**src/rtl/fetch_pkg.sv**
```systemverilog
// Shared types and constants for the instruction fetch queue.
package fetch_pkg;

  localparam int XLEN = 32;

  // addi x0, x0, 0 -- presented to decode whenever the queue is empty
  localparam logic [XLEN-1:0] NOP_INSTR = 32'h00000013;

  typedef struct packed {
    logic [XLEN-1:0] instr;
    logic [XLEN-1:0] pc;
    logic [XLEN-1:0] pcplus4;
  } fq_entry_t;

endpackage

```
**src/rtl/fq_mem.sv**
```systemverilog
// Entry storage for the fetch queue: one synchronous write port, one asynchronous read port.
module fq_mem
  import fetch_pkg::*;
#(
  parameter int DEPTH = 4,
  parameter int AW    = $clog2(DEPTH)
) (
  input  logic          clk,
  input  logic          we,
  input  logic [AW-1:0] waddr,
  input  fq_entry_t     wdata,
  input  logic [AW-1:0] raddr,
  output fq_entry_t     rdata
);

  fq_entry_t mem [DEPTH];

  // NOTE: storage is deliberately left unreset; the pointers and count alone decide
  // which entries are meaningful, so resetting the array would only cost flops.
  always_ff @(posedge clk) begin
    if (we) mem[waddr] <= wdata;
  end

  assign rdata = mem[raddr];

endmodule

```
**src/rtl/fetch_queue.sv**
```systemverilog
// Fetch-to-decode instruction queue: circular buffer with valid/ready on both sides
// and a single-cycle flush for branch/jump redirects.
module fetch_queue
  import fetch_pkg::*;
#(
  parameter int WIDTH = XLEN,
  parameter int DEPTH = 4
) (
  input  logic                     clk,
  input  logic                     rst,
  input  logic                     flush,
  input  logic                     f_valid,
  output logic                     f_ready,
  input  logic [WIDTH-1:0]         f_instr,
  input  logic [WIDTH-1:0]         f_pc,
  input  logic [WIDTH-1:0]         f_pcplus4,
  output logic                     d_valid,
  input  logic                     d_ready,
  output logic [WIDTH-1:0]         d_instr,
  output logic [WIDTH-1:0]         d_pc,
  output logic [WIDTH-1:0]         d_pcplus4,
  output logic [$clog2(DEPTH):0]   count
);

  localparam int AW = $clog2(DEPTH);
  localparam int CW = AW + 1;

  logic [AW-1:0] rd_ptr;
  logic [AW-1:0] wr_ptr;
  logic          push;
  logic          pop;
  fq_entry_t     wr_entry;
  fq_entry_t     rd_entry;

  assign f_ready = (count != CW'(DEPTH));
  assign d_valid = (count != '0);

  // Reset is folded in so a fetch arriving during reset never touches storage.
  assign push = f_valid & f_ready & ~flush & rst;
  assign pop  = d_valid & d_ready & ~flush & rst;

  assign wr_entry = '{instr: f_instr, pc: f_pc, pcplus4: f_pcplus4};

  fq_mem #(.DEPTH(DEPTH), .AW(AW)) u_mem (
    .clk   (clk),
    .we    (push),
    .waddr (wr_ptr),
    .wdata (wr_entry),
    .raddr (rd_ptr),
    .rdata (rd_entry)
  );

  // NOTE: sequential state uses non-blocking assignments so every register samples
  // the pre-edge values of its neighbours, independent of statement order.
  always_ff @(posedge clk) begin
    if (!rst || flush) begin
      rd_ptr <= '0;
      wr_ptr <= '0;
      count  <= '0;
    end else begin
      if (push) wr_ptr <= wr_ptr + 1'b1;
      if (pop)  rd_ptr <= rd_ptr + 1'b1;
      case ({push, pop})
        2'b10:   count <= count + 1'b1;
        2'b01:   count <= count - 1'b1;
        default: count <= count;
      endcase
    end
  end

  // NOTE: every output gets its empty-queue value first so no path leaves it unassigned.
  always_comb begin
    d_instr   = NOP_INSTR;
    d_pc      = '0;
    d_pcplus4 = '0;
    if (d_valid) begin
      d_instr   = rd_entry.instr;
      d_pc      = rd_entry.pc;
      d_pcplus4 = rd_entry.pcplus4;
    end
  end

endmodule
```
**config.mk**
```make
export PLATFORM = ihp-sg13g2
export DESIGN_NAME = fetch_queue
export DESIGN_NICKNAME = d
export VERILOG_FILES = /design/src/rtl/fetch_pkg.sv /design/src/rtl/fq_mem.sv /design/src/rtl/fetch_queue.sv
export SDC_FILE = /design/constraint.sdc
export NUM_CORES = 1
export LEC_CHECK = 0
export BUFFER_PORTS_ARGS = -buffer_cell sg13g2_buf_1
export CORE_MARGIN = 18
export CORE_UTILIZATION = 40
export CTS_CLUSTER_SIZE = 5
export DETAILED_ROUTE_END_ITERATION = 7
export HOLD_SLACK_MARGIN = 0.02
export PLACE_DENSITY = 0.6
export SLEW_MARGIN = 20
export SYNTH_ARGS = -nofsm -noshare
export SYNTH_HDL_FRONTEND = slang
export SYNTH_SLANG_ARGS = --single-unit
```
**constraint.sdc**
```tcl
create_clock -name clk -period 3.8 [get_ports clk]
set_clock_uncertainty 0.15 [all_clocks]
set_input_delay 0.19 -clock clk [delete_from_list [all_inputs] [get_ports clk]]
set_output_delay 0.19 -clock clk [all_outputs]
set_load 0.1 [all_outputs]
```
**ihp-sg13g2_excerpts/config.mk**
```make
# Excerpt of ihp-sg13g2/config.mk
# A value set with ?= is a default, which the design's own settings replace.
export DONT_USE_CELLS += \
sg13g2_lgcp_1 \
sg13g2_sighold \
sg13g2_slgcp_1 \
sg13g2_dfrbp_2
export MIN_ROUTING_LAYER    ?= Metal2
export MAX_ROUTING_LAYER    ?= Metal5
```
**ihp-sg13g2_excerpts/tech.lef**
```lef
# Excerpt of ihp-sg13g2/lef/sg13g2_tech.lef
LAYER Metal1
  TYPE ROUTING ;
  DIRECTION HORIZONTAL ;
  PITCH 0.42 ;
  WIDTH 0.16 ;
END Metal1
LAYER Metal2
  TYPE ROUTING ;
  DIRECTION VERTICAL ;
  PITCH 0.48 ;
  WIDTH 0.20 ;
END Metal2
LAYER Metal3
  TYPE ROUTING ;
  DIRECTION HORIZONTAL ;
  PITCH 0.42 ;
  WIDTH 0.20 ;
END Metal3
LAYER Metal4
  TYPE ROUTING ;
  DIRECTION VERTICAL ;
  PITCH 0.48 ;
  WIDTH 0.20 ;
END Metal4
LAYER Metal5
  TYPE ROUTING ;
  DIRECTION HORIZONTAL ;
  PITCH 0.42 ;
  WIDTH 0.20 ;
END Metal5
# Excerpt of ihp-sg13g2/lef/sg13g2_stdcell.lef
SITE CoreSite
  CLASS CORE ;
  SIZE 0.48 BY 3.78 ;
END CoreSite
```
**ihp-sg13g2_excerpts/setRC.tcl**
```tcl
# Excerpt of ihp-sg13g2/setRC.tcl
# kohm/um and pF/um, for estimates until the routed wires are extracted.
set_layer_rc -layer Metal2 -resistance 2.53519E-03 -capacitance 1.69121E-04
set_layer_rc -layer Metal3 -resistance 1.54329E-03 -capacitance 1.82832E-04
set_layer_rc -layer Metal4 -resistance 6.31424E-04 -capacitance 1.66454E-04
set_layer_rc -layer Metal5 -resistance 6.84051E-04 -capacitance 8.57431E-05
set_wire_rc -signal -resistance 2.07259E-03 -capacitance 1.73072E-04
set_wire_rc -clock -resistance 2.48603E-03 -capacitance 1.44812E-04
```
**ihp-sg13g2_excerpts/cells.lib**
```liberty
/* Parts of the Liberty data used for synthesis and timing (excerpt, values as in the source).
   Cells: for some kinds of gate, the type with the most total area after synthesis of the first
   run. Some cells of the worst setup path after synthesis of the first run are included. Delay
   tables are given for some arcs of that path, cut to the rows and columns near its slews and
   loads. Further tables are examples, with their first few index points only. Other cells,
   attributes and tables are omitted. */
/* ihp-sg13g2/lib/sg13g2_stdcell_typ_1p20V_25C.lib */
library (sg13g2_stdcell_typ_1p20V_25C) {
  delay_model : table_lookup;
  capacitive_load_unit (1,pf);
  leakage_power_unit : "1pW";
  time_unit : "1ns";
  voltage_unit : "1V";
  nom_temperature : 25;
  nom_voltage : 1.2;
  operating_conditions (sg13g2_stdcell_typ_1p20V_25C) {
    process : 1;
    temperature : 25;
    voltage : 1.2;
  }
  lu_table_template (TIMING_DELAY_7x7ds1) {
    variable_1 : input_net_transition;
    variable_2 : total_output_net_capacitance;
  }
  power_lut_template (passive_POWER_7x1ds1) {
    variable_1 : input_transition_time;
  }
  cell (sg13g2_and2_1) {
    area : 9.072;
    cell_leakage_power : 137.61;
    pin (X) {
      direction : "output";
      function : "(A*B)";
      timing () {
        related_pin : "A";
        timing_sense : positive_unate;
        timing_type : combinational;
        cell_rise (TIMING_DELAY_7x7ds1) {
          index_1 ("0.3294, 0.6408");
          index_2 ("0.039, 0.0648, 0.108");
          values ( \
            "0.266575, 0.337999, 0.457728", \
            "0.31354, 0.384691, 0.503639" \
          );
        }
      }
    }
    pin (A) {
      direction : "input";
      capacitance : 0.00254256;
    }
    pin (B) {
      direction : "input";
      capacitance : 0.00253612;
    }
  }
  cell (sg13g2_buf_1) {
    area : 7.2576;
    pin (X) {
      direction : "output";
      function : "A";
      timing () {
        related_pin : "A";
        timing_sense : positive_unate;
        timing_type : combinational;
        cell_rise (TIMING_DELAY_7x7ds1) {
          index_1 ("0.0186, 0.0966, 0.174");
          index_2 ("0.108, 0.18");
          values ( \
            "0.350969, 0.551218", \
            "0.385024, 0.585176", \
            "0.406452, 0.606907" \
          );
        }
      }
    }
    pin (A) {
      direction : "input";
      capacitance : 0.00226339;
    }
  }
  cell (sg13g2_buf_2) {
    area : 9.072;
    pin (X) {
      direction : "output";
      function : "A";
      timing () {
        related_pin : "A";
        timing_sense : positive_unate;
        timing_type : combinational;
        cell_rise (TIMING_DELAY_7x7ds1) {
          index_1 ("0.3294, 0.6408");
          index_2 ("0.001, 0.0468");
          values ( \
            "0.152792, 0.229717", \
            "0.200937, 0.287749" \
          );
        }
      }
    }
    pin (A) {
      direction : "input";
      capacitance : 0.00261926;
    }
  }
  cell (sg13g2_buf_8) {
    area : 23.5872;
    cell_leakage_power : 692.69;
    pin (X) {
      direction : "output";
      function : "A";
    }
    pin (A) {
      direction : "input";
      capacitance : 0.00856578;
    }
  }
  cell (sg13g2_dfrbpq_1) {
    area : 48.9888;
    cell_leakage_power : 510.516;
    pin (Q) {
      direction : "output";
      function : "IQ";
      timing () {
        related_pin : "CLK";
        timing_sense : non_unate;
        timing_type : rising_edge;
        cell_rise (TIMING_DELAY_7x7ds1) {
          index_1 ("0.0186, 0.0966");
          index_2 ("0.0648, 0.108");
          values ( \
            "0.336742, 0.456284", \
            "0.374646, 0.494267" \
          );
        }
      }
    }
    pin (CLK) {
      direction : "input";
      capacitance : 0.00276968;
      internal_power () {
        rise_power (passive_POWER_7x1ds1) {
          index_1 ("0.0186, 0.0966");
          values ( \
            "0.0110468, 0.0106605" \
          );
        }
      }
    }
    pin (D) {
      direction : "input";
      capacitance : 0.00141962;
    }
    pin (RESET_B) {
      direction : "input";
      capacitance : 0.00508666;
    }
    ff (IQ,IQN) {
      clear : "RESET_B'";
      clocked_on : "CLK";
      next_state : "D";
    }
  }
  cell (sg13g2_inv_2) {
    area : 7.2576;
    pin (Y) {
      direction : "output";
      function : "!(A)";
      timing () {
        related_pin : "A";
        timing_sense : negative_unate;
        timing_type : combinational;
        cell_rise (TIMING_DELAY_7x7ds1) {
          index_1 ("0.0186, 0.0966");
          index_2 ("0.001, 0.0468");
          values ( \
            "0.0178818, 0.0843021", \
            "0.0336635, 0.126716" \
          );
        }
      }
    }
    pin (A) {
      direction : "input";
      capacitance : 0.00567488;
    }
  }
  cell (sg13g2_mux2_1) {
    area : 18.144;
    cell_leakage_power : 246.339;
    pin (X) {
      direction : "output";
      function : "(!S*A0)+(S*A1)";
    }
    pin (A0) {
      direction : "input";
      capacitance : 0.00278055;
    }
    pin (A1) {
      direction : "input";
      capacitance : 0.00288461;
    }
    pin (S) {
      direction : "input";
      capacitance : 0.00505031;
    }
  }
  cell (sg13g2_nor3_1) {
    area : 9.072;
    pin (Y) {
      direction : "output";
      function : "!(A+B+C)";
      timing () {
        related_pin : "C";
        timing_sense : negative_unate;
        timing_type : combinational;
        cell_fall (TIMING_DELAY_7x7ds1) {
          index_1 ("0.0186, 0.0966");
          index_2 ("0.001, 0.0234");
          values ( \
            "0.0238641, 0.073307", \
            "0.0474234, 0.119443" \
          );
        }
      }
    }
    pin (A) {
      direction : "input";
      capacitance : 0.00301098;
    }
    pin (B) {
      direction : "input";
      capacitance : 0.00302226;
    }
    pin (C) {
      direction : "input";
      capacitance : 0.00289876;
    }
  }
  cell (sg13g2_xor2_1) {
    area : 14.5152;
    cell_leakage_power : 184.817;
    pin (X) {
      direction : "output";
      function : "(A^B)";
    }
    pin (A) {
      direction : "input";
      capacitance : 0.00574527;
    }
    pin (B) {
      direction : "input";
      capacitance : 0.00513561;
    }
  }
}
```
* Yosys cells after proc, flatten, opt, wreduce, memory -nomap -nowiden
Memory sizes are Yosys's and may differ from the RTL's. A register that Yosys moved wholly into a read port is not among the register bits. Cells that the tools add are included.
Storage, ports and cells: flip-flop bits (word level) 7, memories kept 1, input port bits 101, output and inout bits 101, memory bits (writable) 384, word-level logic and storage cells 30
Memory list:
- u_mem.mem | words 4, width 96, rd ports 1, clocked after Yosys merged registers in 1, wr ports 1, line fq_mem.sv:16 | fq_entry_t mem [DEPTH];
Cells by class: reductions and logical operators 4, equality and inequality tests 3, bitwise logic cells 7, multiplexer cells 8, add/sub/neg operators 4
Operators with widths (number):
- 32-bit two-way mux | 3
- 1-bit AND | 6
- 3-bit case mux with 2 select lines | 1
- 2-bit by 1-bit adder with 2-bit output, second input constant | 2
- 2-bit two-way mux | 2
- 3-bit by 1-bit adder with 3-bit output, second input constant | 1
- 3-bit inequality test, second input constant | 1
- 3-bit nonzero test | 1
- 3-bit by 1-bit subtractor with 3-bit output, second input constant | 1
- 2-bit by 1-bit equality test with 1-bit output, second input constant | 1
- 2-bit equality test, second input constant | 1
- 1-bit two-way mux | 2
- 2-bit nonzero test | 1
- 1-bit zero test | 1
- 1-bit logical OR | 1
- 1-bit NOT | 1

* Depth between registers and ports, before layout
Gate-level depths: netlist of the first run.
depth in word-level cells 6, gate-level depth with buffers 8, depth with buffers taken out 5

* Cells and area by module
From an unflattened synthesis of the first run, not the netlist that was laid out.
Second synthesis, totals: cells, all modules 1100, area, all modules 32993.0 µm²
By module, submodules not included:
- fq_mem | cells each 937, times used 1, sequential area each 18811.7 µm², area an instance 31175.0 µm²
- fetch_queue | cells each 163, times used 1, sequential area each 342.9 µm², area an instance 1818.0 µm²

* Worst setup path after synthesis of the first run
OpenSTA, ideal clock, no wires.
kind register -> output, start point register count[1], end point output port d_instr[12], arrival 1643 ps, data required time 3460 ps, slack 1817 ps, stages on the path, launching flop included 6, path buffers 2, path through dfrbpq_1 buf_2 nor3_1 inv_2 buf_1 and2_1
On the way: longest elaborated chain between the ends 2
Ends and longest elaborated chain:
- from (decl) | line fetch_queue.sv:22 | output logic [$clog2(DEPTH):0] count
- from (signal assigned) | line fetch_queue.sv:64 | 2'b10: count <= count + 1'b1;
- from (signal assigned) | line fetch_queue.sv:65 | 2'b01: count <= count - 1'b1;
- from (signal assigned) | line fetch_queue.sv:66 | default: count <= count;
- 3-bit nonzero test | line fetch_queue.sv:36 | assign d_valid = (count != '0);
- named net d_valid | line fetch_queue.sv:17 | output logic d_valid,
- 32-bit two-way mux | line fetch_queue.sv:76 | if (d_valid) begin
- to (decl) | line fetch_queue.sv:19 | output logic [WIDTH-1:0] d_instr,
The timed path passes the listed nets, and every way through them passes these cells.

* Cells and area after synthesis of the first run, for the excerpt's cell types
Instances and area:
- dfrbpq_1 | number 393, area 19252.6 µm²
- mux2_1 | number 386, area 7003.6 µm²
- and2_1 | number 94, area 852.8 µm²
- buf_8 | number 21, area 495.3 µm²
- buf_2 | number 30, area 272.2 µm²
- buf_1 | number 18, area 130.6 µm²
- xor2_1 | number 4, area 58.1 µm²
- nor3_1 | number 2, area 18.1 µm²
- inv_2 | number 1, area 7.3 µm²
- types not in the excerpt (20) | number 142, area 4314.6 µm²
- all cells | number 1091, area 32405.1 µm²

* Cell delays on the worst setup path before layout of the first run
OpenSTA, ideal clock, no wires.
Start of the path: kind register -> output, launch clock arrival 0.0000 ns
Arc by arc:
- dfrbpq_1 | timing arc CLK->Q, edge in and out rise->rise, slew at the input 0.0000 ns, fanout 2, output load 0.1027 pF, arc delay 0.4325 ns, output arrival 0.4325 ns
- buf_2 | timing arc A->X, edge in and out rise->rise, slew at the input 0.4209 ns, fanout 8, output load 0.0251 pF, arc delay 0.2089 ns, output arrival 0.6413 ns
- nor3_1 | timing arc C->Y, edge in and out rise->fall, slew at the input 0.0735 ns, fanout 4, output load 0.0130 pF, arc delay 0.0754 ns, output arrival 0.7168 ns
- inv_2 | timing arc A->Y, edge in and out fall->rise, slew at the input 0.0614 ns, fanout 7, output load 0.0187 pF, arc delay 0.0578 ns, output arrival 0.7746 ns
- buf_1 | timing arc A->X, edge in and out rise->rise, slew at the input 0.0518 ns, fanout 10, output load 0.1229 pF, arc delay 0.4069 ns, output arrival 1.1815 ns
- and2_1 | timing arc A->X, edge in and out rise->rise, slew at the input 0.5053 ns, fanout 1, output load 0.1000 pF, arc delay 0.4616 ns, output arrival 1.6430 ns
At the end point: arrival 1.6430 ns, data required time 3.4600 ns, slack 1.8170 ns

==> flow_summary.rst, run 1 <==
.. list-table::
   :header-rows: 1

   * - Metric
     - Value
   * - Global-route usage over all layers
     - 7.44%
   * - End of the worst hold path
     - rd_ptr[1]
   * - Port Buf Inserts
     - 201
   * - #FFs+latches synth
     - 393
   * - Kind of critical path
     - reg -> out
   * - Number of buffers created by CTS
     - 96
   * - Metal3 routed WL
     - 26,800 um
   * - Library cells used by synthesis
     - 29
   * - Core box area
     - 80,600 sq um
   * - Number of clock sinks seen by CTS
     - 393
   * - Mean number of vias per cell
     - 5.44
   * - Sum of net half-perimeters after detailed placement
     - 43,400 um
   * - Post-cts sizing count
     - 0
   * - Reg clk slew, reported paths
     - 0.02 ns
   * - Final worst path period share
     - 66.0%
   * - Number of antenna violations at the first check in global routing
     - 0
   * - Post-detailed-routing wire length
     - 58,000 um
   * - Type of destination of the critical path
     - primary output
   * - Final-layout fill cell count
     - 4,133
   * - Reg-to-reg critical path endpoint
     - u_mem.mem[1][52]
   * - Uppermost layer routed
     - Metal4
   * - Share of power burned in combinational logic
     - 7.9%
   * - Number of vias in the routed layout
     - 10,398
   * - Maximum single-stage delay on the critical path
     - 0.41 ns
   * - Unrepaired setup endpoints after global routing
     - false
   * - CP max FO
     - 8
   * - Cell area after technology mapping
     - 32,400 sq um
   * - Final critical-path required period
     - 2.51 ns
   * - Maximum number of pins on one net before global-route repair
     - 17
   * - Slowest cell on the critical path
     - sg13g2_buf_1
   * - Remaining Overflow, GRT
     - 0
   * - Initial Utilization
     - 40.2%
   * - Clock insertion delay at the later pin of the skew report
     - 0.32 ns
   * - Area of combinational cells with multiple inputs
     - 11,900 sq um
   * - Worst reg-to-reg path cell count
     - 8
   * - PD cells
     - 297 nW/um^2
   * - Number of cells on the worst hold path
     - 4
   * - Category of cells accounting for the largest share of critical-path delay
     - buffers and inverters
   * - Proportion of power drawn by flip-flops and latches
     - 51.1%
   * - Top FF cell, synth
     - sg13g2_dfrbpq_1
   * - Number of buffers on the longest clock path
     - 3
   * - Vias in the first global route
     - 12,016
   * - Number of setup violations in the final report
     - 0
   * - ANT nets after route
     - 0
   * - Routability-driven placement congestion ratio
     - 0.495
   * - Worst R2R Setup Slack
     - 1.56 ns
   * - Wire length on Metal4
     - 152 um
   * - Peak clock frequency supported by timing
     - 399 MHz
   * - Total Power
     - 12.6 mW
   * - First-pass GRT wire length
     - 88,500 um
   * - Number of placement rows
     - 75
   * - Critical path cell sequence
     - buf_1 > buf_1 > mux4_1 > and2_1 > buf_1
   * - Worst EP arrival
     - 2.17 ns
   * - N_taps
     - 0
   * - Internal
     - 10.5 mW
   * - Startpoint of the worst hold path
     - d_ready
   * - Max-Slew Margin vs Limit
     - 80.7%
   * - Fraction of layout instances using a drive strength above 1
     - 5.60%
   * - CTS tree
     - built
   * - Setup slack after layout
     - 1.29 ns
   * - Syn Inst Count
     - 1,091
   * - Result of the run
     - finished with violations
   * - Violations in the final reports
     - fanout limit
   * - Worst slack after detailed placement
     - 1.52 ns
   * - Area Overhead vs Synth
     - 30.7%
   * - Switching share of power
     - 16.7%
   * - Antenna diode instance count
     - 0
   * - Nature of the critical path startpoint
     - flip-flop
   * - Leakage power figure
     - 2730 nW
   * - Worst min-delay path category
     - in -> reg
   * - Post-synthesis sequential area ratio
     - 59.4%
   * - Routed wire length per instance
     - 30.3 um
   * - Clk network pwr share
     - 41.0%
   * - Die Height
     - 321 um
   * - Register cell area after layout
     - 19,300 sq um
   * - Endpoints failing hold
     - 0
   * - Number of iterations in the first detailed-routing pass
     - 4
   * - Setup TNS Final
     - 0 ns
   * - # DRC
     - 0
   * - Final #Nets
     - 2,013
   * - Startpoint of the worst register-to-register path
     - count[0]
   * - IR drop worst, VDD
     - 6.97 mV
   * - Wire length the detailed router placed on Metal2
     - 31,000 um
   * - Number of H-tree levels
     - 4
   * - Starting DRC count in detailed routing
     - 313
   * - Worst path bufs/invs
     - 3
   * - Total count of max-transition violations in the final report
     - 0
   * - Most prevalent standard cell on the critical path
     - sg13g2_buf_1
   * - Required time of the worst setup path
     - 3.46 ns
   * - Synthesis Warnings
     - 1
   * - Max_cap viols
     - 0
   * - Least-Margin Pin Slew
     - 0.484 ns
   * - Reported net switching power
     - 2.10 mW
   * - Horizontal die dimension
     - 321 um
   * - Average cell area after synthesis
     - 29.7 sq um
   * - Io pins
     - 202
   * - Pins over their fanout limit
     - 1
   * - DIE AREA
     - 103,000 sq um
   * - Buffer cell driving the clock tree root
     - sg13g2_buf_16
[cells in the mapped netlist, types with 2 or more instances]
library cell | count | area (sq um)
sg13g2_a21oi_1 | 2 | 18.1
sg13g2_and2_1 | 94 | 853
sg13g2_buf_1 | 18 | 131
sg13g2_buf_16 | 5 | 227
sg13g2_buf_2 | 30 | 272
sg13g2_buf_4 | 7 | 102
sg13g2_buf_8 | 21 | 495
sg13g2_dfrbpq_1 | 393 | 19300
sg13g2_mux2_1 | 386 | 7000
sg13g2_mux4_1 | 96 | 3660
sg13g2_nand2_1 | 2 | 14.5
sg13g2_nand2b_1 | 3 | 27.2
sg13g2_nor2_1 | 7 | 50.8
sg13g2_nor2b_1 | 4 | 36.3
sg13g2_nor3_1 | 2 | 18.1
sg13g2_o21ai_1 | 2 | 18.1
sg13g2_or2_1 | 3 | 27.2
sg13g2_xnor2_1 | 2 | 29.0
sg13g2_xor2_1 | 4 | 58.1
[power groups by stage]
| stage | Sequential [mW] | Combinational (mW) | Clock (mW) |
|---|---|---|---|
| 2_1_floorplan | 6.41 | 0.771 | 0 |
| 5_1_grt | 6.47 | 1.08 | 5.40 |
| 4_1_cts | 6.44 | 1.01 | 5.23 |
| 3_3_place_gp | 6.47 | 0.926 | 0 |
| 6_report | 6.43 | 0.997 | 5.17 |
| 3_5_place_dp | 6.47 | 0.933 | 0 |
[layer usage]
metal / vias to the layer above / global-route usage, %
Metal5: - / 0
Metal4: 0 / 0
Metal3: 29 / 12.5
Metal2: 4682 / 17.7
Metal1: 5687 / -
[how the worst max path moves through the flow]
stage | startpoint | endpoint | slack [ns] | cells after the start
after CTS | flip-flop | d_pcplus4[4] | 1.14 | 5
after global placement | count[0] | u_mem.mem[2][24] | 1.48 | 8
after floorplan | count[1] | d_instr[12] | 1.82 | 5
final | flip-flop | d_instr[28] | 1.29 | 5
after global routing | flip-flop | d_pcplus4[4] | 1.07 | 5
after detailed placement | count[0] | u_mem.mem[2][91] | 1.52 | 8
[tightest hold or removal path, cell delays in order]
cell and delay (ns):
sg13g2_buf_1 0.12, sg13g2_nand3_1 0.08, sg13g2_xor2_1 0.08, sg13g2_nor2_1 0.05
[sequential cells by signal (all words and copies together) (netlist names), named ones only]
signal and flops:
rd_ptr 2, u_mem.mem 384, wr_ptr 2, count 3
[what timing repair did]
action / 4_1_cts / 5_1_grt
endpoints found under the hold margin: 389 / 0
hold buffers: 98 / 0
setup buffers: 0 / 0
[cell families after synthesis]
group,after synthesis,share of synthesized area (%)
simple gates,122,3.44
flops,393,59.4
other cells,1,0.0224
compound gates,5,0.145
buf+inv,82,3.81
mux,482,32.9
xor+xnor,6,0.269
[metrics by stage]
stage | std cells | util [%] | area (sq um) | hold slack, ns
4_1_cts | 1912 | 52.6 | 42300 | 0.0390
2_1_floorplan | 1483 | - | 35300 | 0.149
6_report | 1912 | 52.6 | 42300 | 0.0894
3_5_place_dp | 1716 | 45.1 | 36300 | 0.159
3_3_place_gp | 1716 | 45.1 | 36300 | 0.158
5_1_grt | 1912 | 52.6 | 42300 | 0.0752
[area by class of cell]
type | count | area share, %
Sequential cell | 393 | 45.5
Timing Repair Buffer | 412 | 9.24
Clock buffer | 97 | 10.4
Tie cell | 393 | 6.74
Clock inverter | 1 | 0.0171
Multi-Input combinational cell | 615 | 28.1
Inverter | 1 | 0.0171
[cells in the final DEF, fill, tap and decap left out, drive strengths merged, types with 2 or more instances in the layout]
master,n
a21oi,2
and2,94
buf,411
dfrbpq,393
dlygate4sd3,98
inv,2
mux2,386
mux4,96
nand2,2
nand2b,4
nor2,7
nor2b,4
nor3,2
o21ai,2
or2,3
tiehi,393
xnor2,2
xor2,4
Note: power is estimated with default switching activity, not from simulation.
==> run 2: changes to the inputs <==
--- a/config.mk
+++ b/config.mk
@@ -11,7 +11,7 @@
 export CTS_CLUSTER_SIZE = 5
 export DETAILED_ROUTE_END_ITERATION = 7
 export HOLD_SLACK_MARGIN = 0.02
-export PLACE_DENSITY = 0.6
+export PLACE_DENSITY = 0.62
 export SLEW_MARGIN = 20
 export SYNTH_ARGS = -nofsm -noshare
 export SYNTH_HDL_FRONTEND = slang
==> constraint.sdc (replaced) <==
create_clock -name clk -period 2.2 [get_ports clk]
set_clock_uncertainty 0.15 [all_clocks]
set_input_delay 0.11 -clock clk [delete_from_list [all_inputs] [get_ports clk]]
set_output_delay 0.11 -clock clk [all_outputs]
set_load 0.1 [all_outputs]
==> flow_summary.rst, run 2 (synthesis gave the netlist of run 1 again) <==
.. list-table::
   :header-rows: 1

   * - Metric
     - Value
   * - Result of the run
     - finished with violations
   * - Violations in the final reports
     - fanout limit
   * - Peak clock frequency supported by timing
     - 500 MHz
   * - Setup TNS Final
     - 0 ns
   * - # DRC
     - 0
   * - Maximum number of pins on one net before global-route repair
     - 17
   * - Final worst path period share
     - 90.9%
   * - Nature of the critical path startpoint
     - flip-flop
   * - Routed wire length per instance
     - 30.5 um
   * - Die Height
     - 321 um
   * - Routability-driven placement congestion ratio
     - 0.493
   * - Number of antenna violations at the first check in global routing
     - 0
   * - Reg clk slew, reported paths
     - 0.02 ns
   * - ANT nets after route
     - 0
   * - DIE AREA
     - 103,000 sq um
   * - Total count of max-transition violations in the final report
     - 0
   * - Max FFs per register
     - 384
   * - Post-detailed-routing wire length
     - 59,000 um
   * - Initial Utilization
     - 40.2%
   * - Post-Route Utilization
     - 54.1%
   * - Internal
     - 18.2 mW
   * - PD cells
     - 502 nW/um^2
   * - Remaining Overflow, GRT
     - 0
   * - Max-Slew Margin vs Limit
     - 81.2%
   * - Pins over their fanout limit
     - 1
   * - Worst R2R Setup Slack
     - 0.35 ns
   * - Starting DRC count in detailed routing
     - 270
   * - Switching share of power
     - 16.7%
   * - Share of power burned in combinational logic
     - 8.4%
   * - Number of clock sinks seen by CTS
     - 393
   * - Slowest cell on the critical path
     - sg13g2_dfrbpq_1
   * - CTS tree
     - built
   * - Reg-to-reg critical path endpoint
     - u_mem.mem[0][38]
   * - Category of cells accounting for the largest share of critical-path delay
     - buffers and inverters
   * - Unrepaired setup endpoints after global routing
     - false
   * - Worst path bufs/invs
     - 3
   * - Final critical-path required period
     - 2.00 ns
   * - Port Buf Inserts
     - 201
   * - Buffer cell driving the clock tree root
     - sg13g2_buf_16
   * - Top library cells by usage in the layout, fill and taps aside
     - 393 x sg13g2_dfrbpq_1, 393 x sg13g2_tiehi, 386 x sg13g2_mux2_1
   * - Number of cells on the worst hold path
     - 1
   * - Vias in the first global route
     - 12,113
   * - Clock insertion delay at the later pin of the skew report
     - 0.31 ns
   * - Worst EP arrival
     - 1.74 ns
   * - End of the worst hold path
     - u_mem.mem[2][82]
   * - Number of placement rows
     - 75
   * - IR drop worst, VDD
     - 7.33 mV
   * - Proportion of power drawn by flip-flops and latches
     - 50.8%
   * - Non-Filler Cell Area, Final
     - 43,600 sq um
   * - Io pins
     - 202
   * - Post-Place Cell Area
     - 37,500 sq um
   * - CP max FO
     - 8
   * - Register ranked first by flip-flop count
     - u_mem.mem
   * - Endpoints failing hold
     - 0
   * - Required time of the worst setup path
     - 1.94 ns
   * - Worst min-delay path category
     - reg -> reg
   * - Number of buffers created by CTS
     - 96
   * - Worst reg-to-reg path cell count
     - 6
   * - Kind of critical path
     - reg -> out
   * - Post-route non-filler standard cell count
     - 1,933
   * - Number of buffers on the longest clock path
     - 3
   * - Most prevalent standard cell on the critical path
     - sg13g2_buf_2
   * - Fraction of layout instances using a drive strength above 1
     - 12.3%
   * - N_taps
     - 0
   * - Number of setup violations in the final report
     - 0
   * - Sum of net half-perimeters after detailed placement
     - 44,200 um
   * - Leakage power figure
     - 2700 nW
   * - Mean number of vias per cell
     - 5.40
   * - Type of destination of the critical path
     - primary output
   * - Critical path cell sequence
     - buf_2 > buf_2 > mux4_1 > and2_1 > buf_8
   * - Max_cap viols
     - 0
   * - Antenna diode instance count
     - 0
   * - Horizontal die dimension
     - 321 um
   * - First-pass GRT wire length
     - 90,200 um
   * - Core box area
     - 80,600 sq um
   * - Clk network pwr share
     - 40.8%
   * - Number of H-tree levels
     - 4
   * - Reported net switching power
     - 3.66 mW
   * - Number of vias in the routed layout
     - 10,446
   * - Regs by FF count
     - u_mem.mem x384, count x3
   * - Worst hold-check slack
     - 0.163 ns
   * - Least-Margin Pin Slew
     - 0.471 ns
   * - Startpoint of the worst register-to-register path
     - count[2]
   * - Setup Buffers After CTS
     - 0
   * - Final #Nets
     - 2,034
   * - Startpoint of the worst hold path
     - u_mem.mem[2][82]
   * - Maximum single-stage delay on the critical path
     - 0.40 ns
   * - Post-placement cell count
     - 1,733
   * - Global-route usage over all layers
     - 7.54%
   * - Number of iterations in the first detailed-routing pass
     - 4
   * - Area Overhead vs Synth
     - 34.5%
[run 2: area by class of cell]
class	count	area (sq um)
repair buffers	433	5160
multi-input cells	615	11900
clock inverters	1	7.26
fillers	4006	37000
clock buffers	97	4400
flip-flops and latches	393	19300
tie cells	393	2850
inverters	1	10.9
[run 2: worst max-delay path by stage]
stage                     slack, ns  cells past startpoint      start                to
after global routing          0.008                      9   count[1]       d_instr[28]
after CTS                      0.05                      9   count[0]       d_instr[28]
after detailed placement       0.31                      6   count[2]  u_mem.mem[0][38]
after floorplan                0.30                      5   count[1]       d_instr[12]
final                          0.20                      5  flip-flop       d_instr[22]
after global placement         0.34                      6   count[2]  u_mem.mem[0][38]
[run 2: what timing repair did]
action / CTS / global route
setup endpoints to repair: 0 / 30
gates resized for setup: 0 / 3
endpoints found under the hold margin: 393 / 0
hold buffers: 102 / 0
[run 2: routing by layer]
metal,vias up,track usage (%),wire [um]
Metal5,-,0,0
Metal4,0,0,138
Metal3,29,12.4,26400
Metal2,4693,18.4,32400
Metal1,5724,-,-
[run 2: power groups by stage]
stage          Clock, mW  Sequential (mW)  Combinational [mW]
2_1_floorplan          0             11.1                1.33
3_3_place_gp           0             11.2                1.70
3_5_place_dp           0             11.2                1.72
4_1_cts             9.03             11.1                1.86
5_1_grt             9.33             11.2                1.98
6_report            8.94             11.1                1.84
[run 2: metrics by stage]
stage               power (mW)  setup WS (ns)
finish                    21.9          0.201
global route              22.5        0.00797
CTS                       22.0         0.0454
detailed placement        12.9          0.310
floorplan                 12.4          0.297
global placement          12.9          0.337
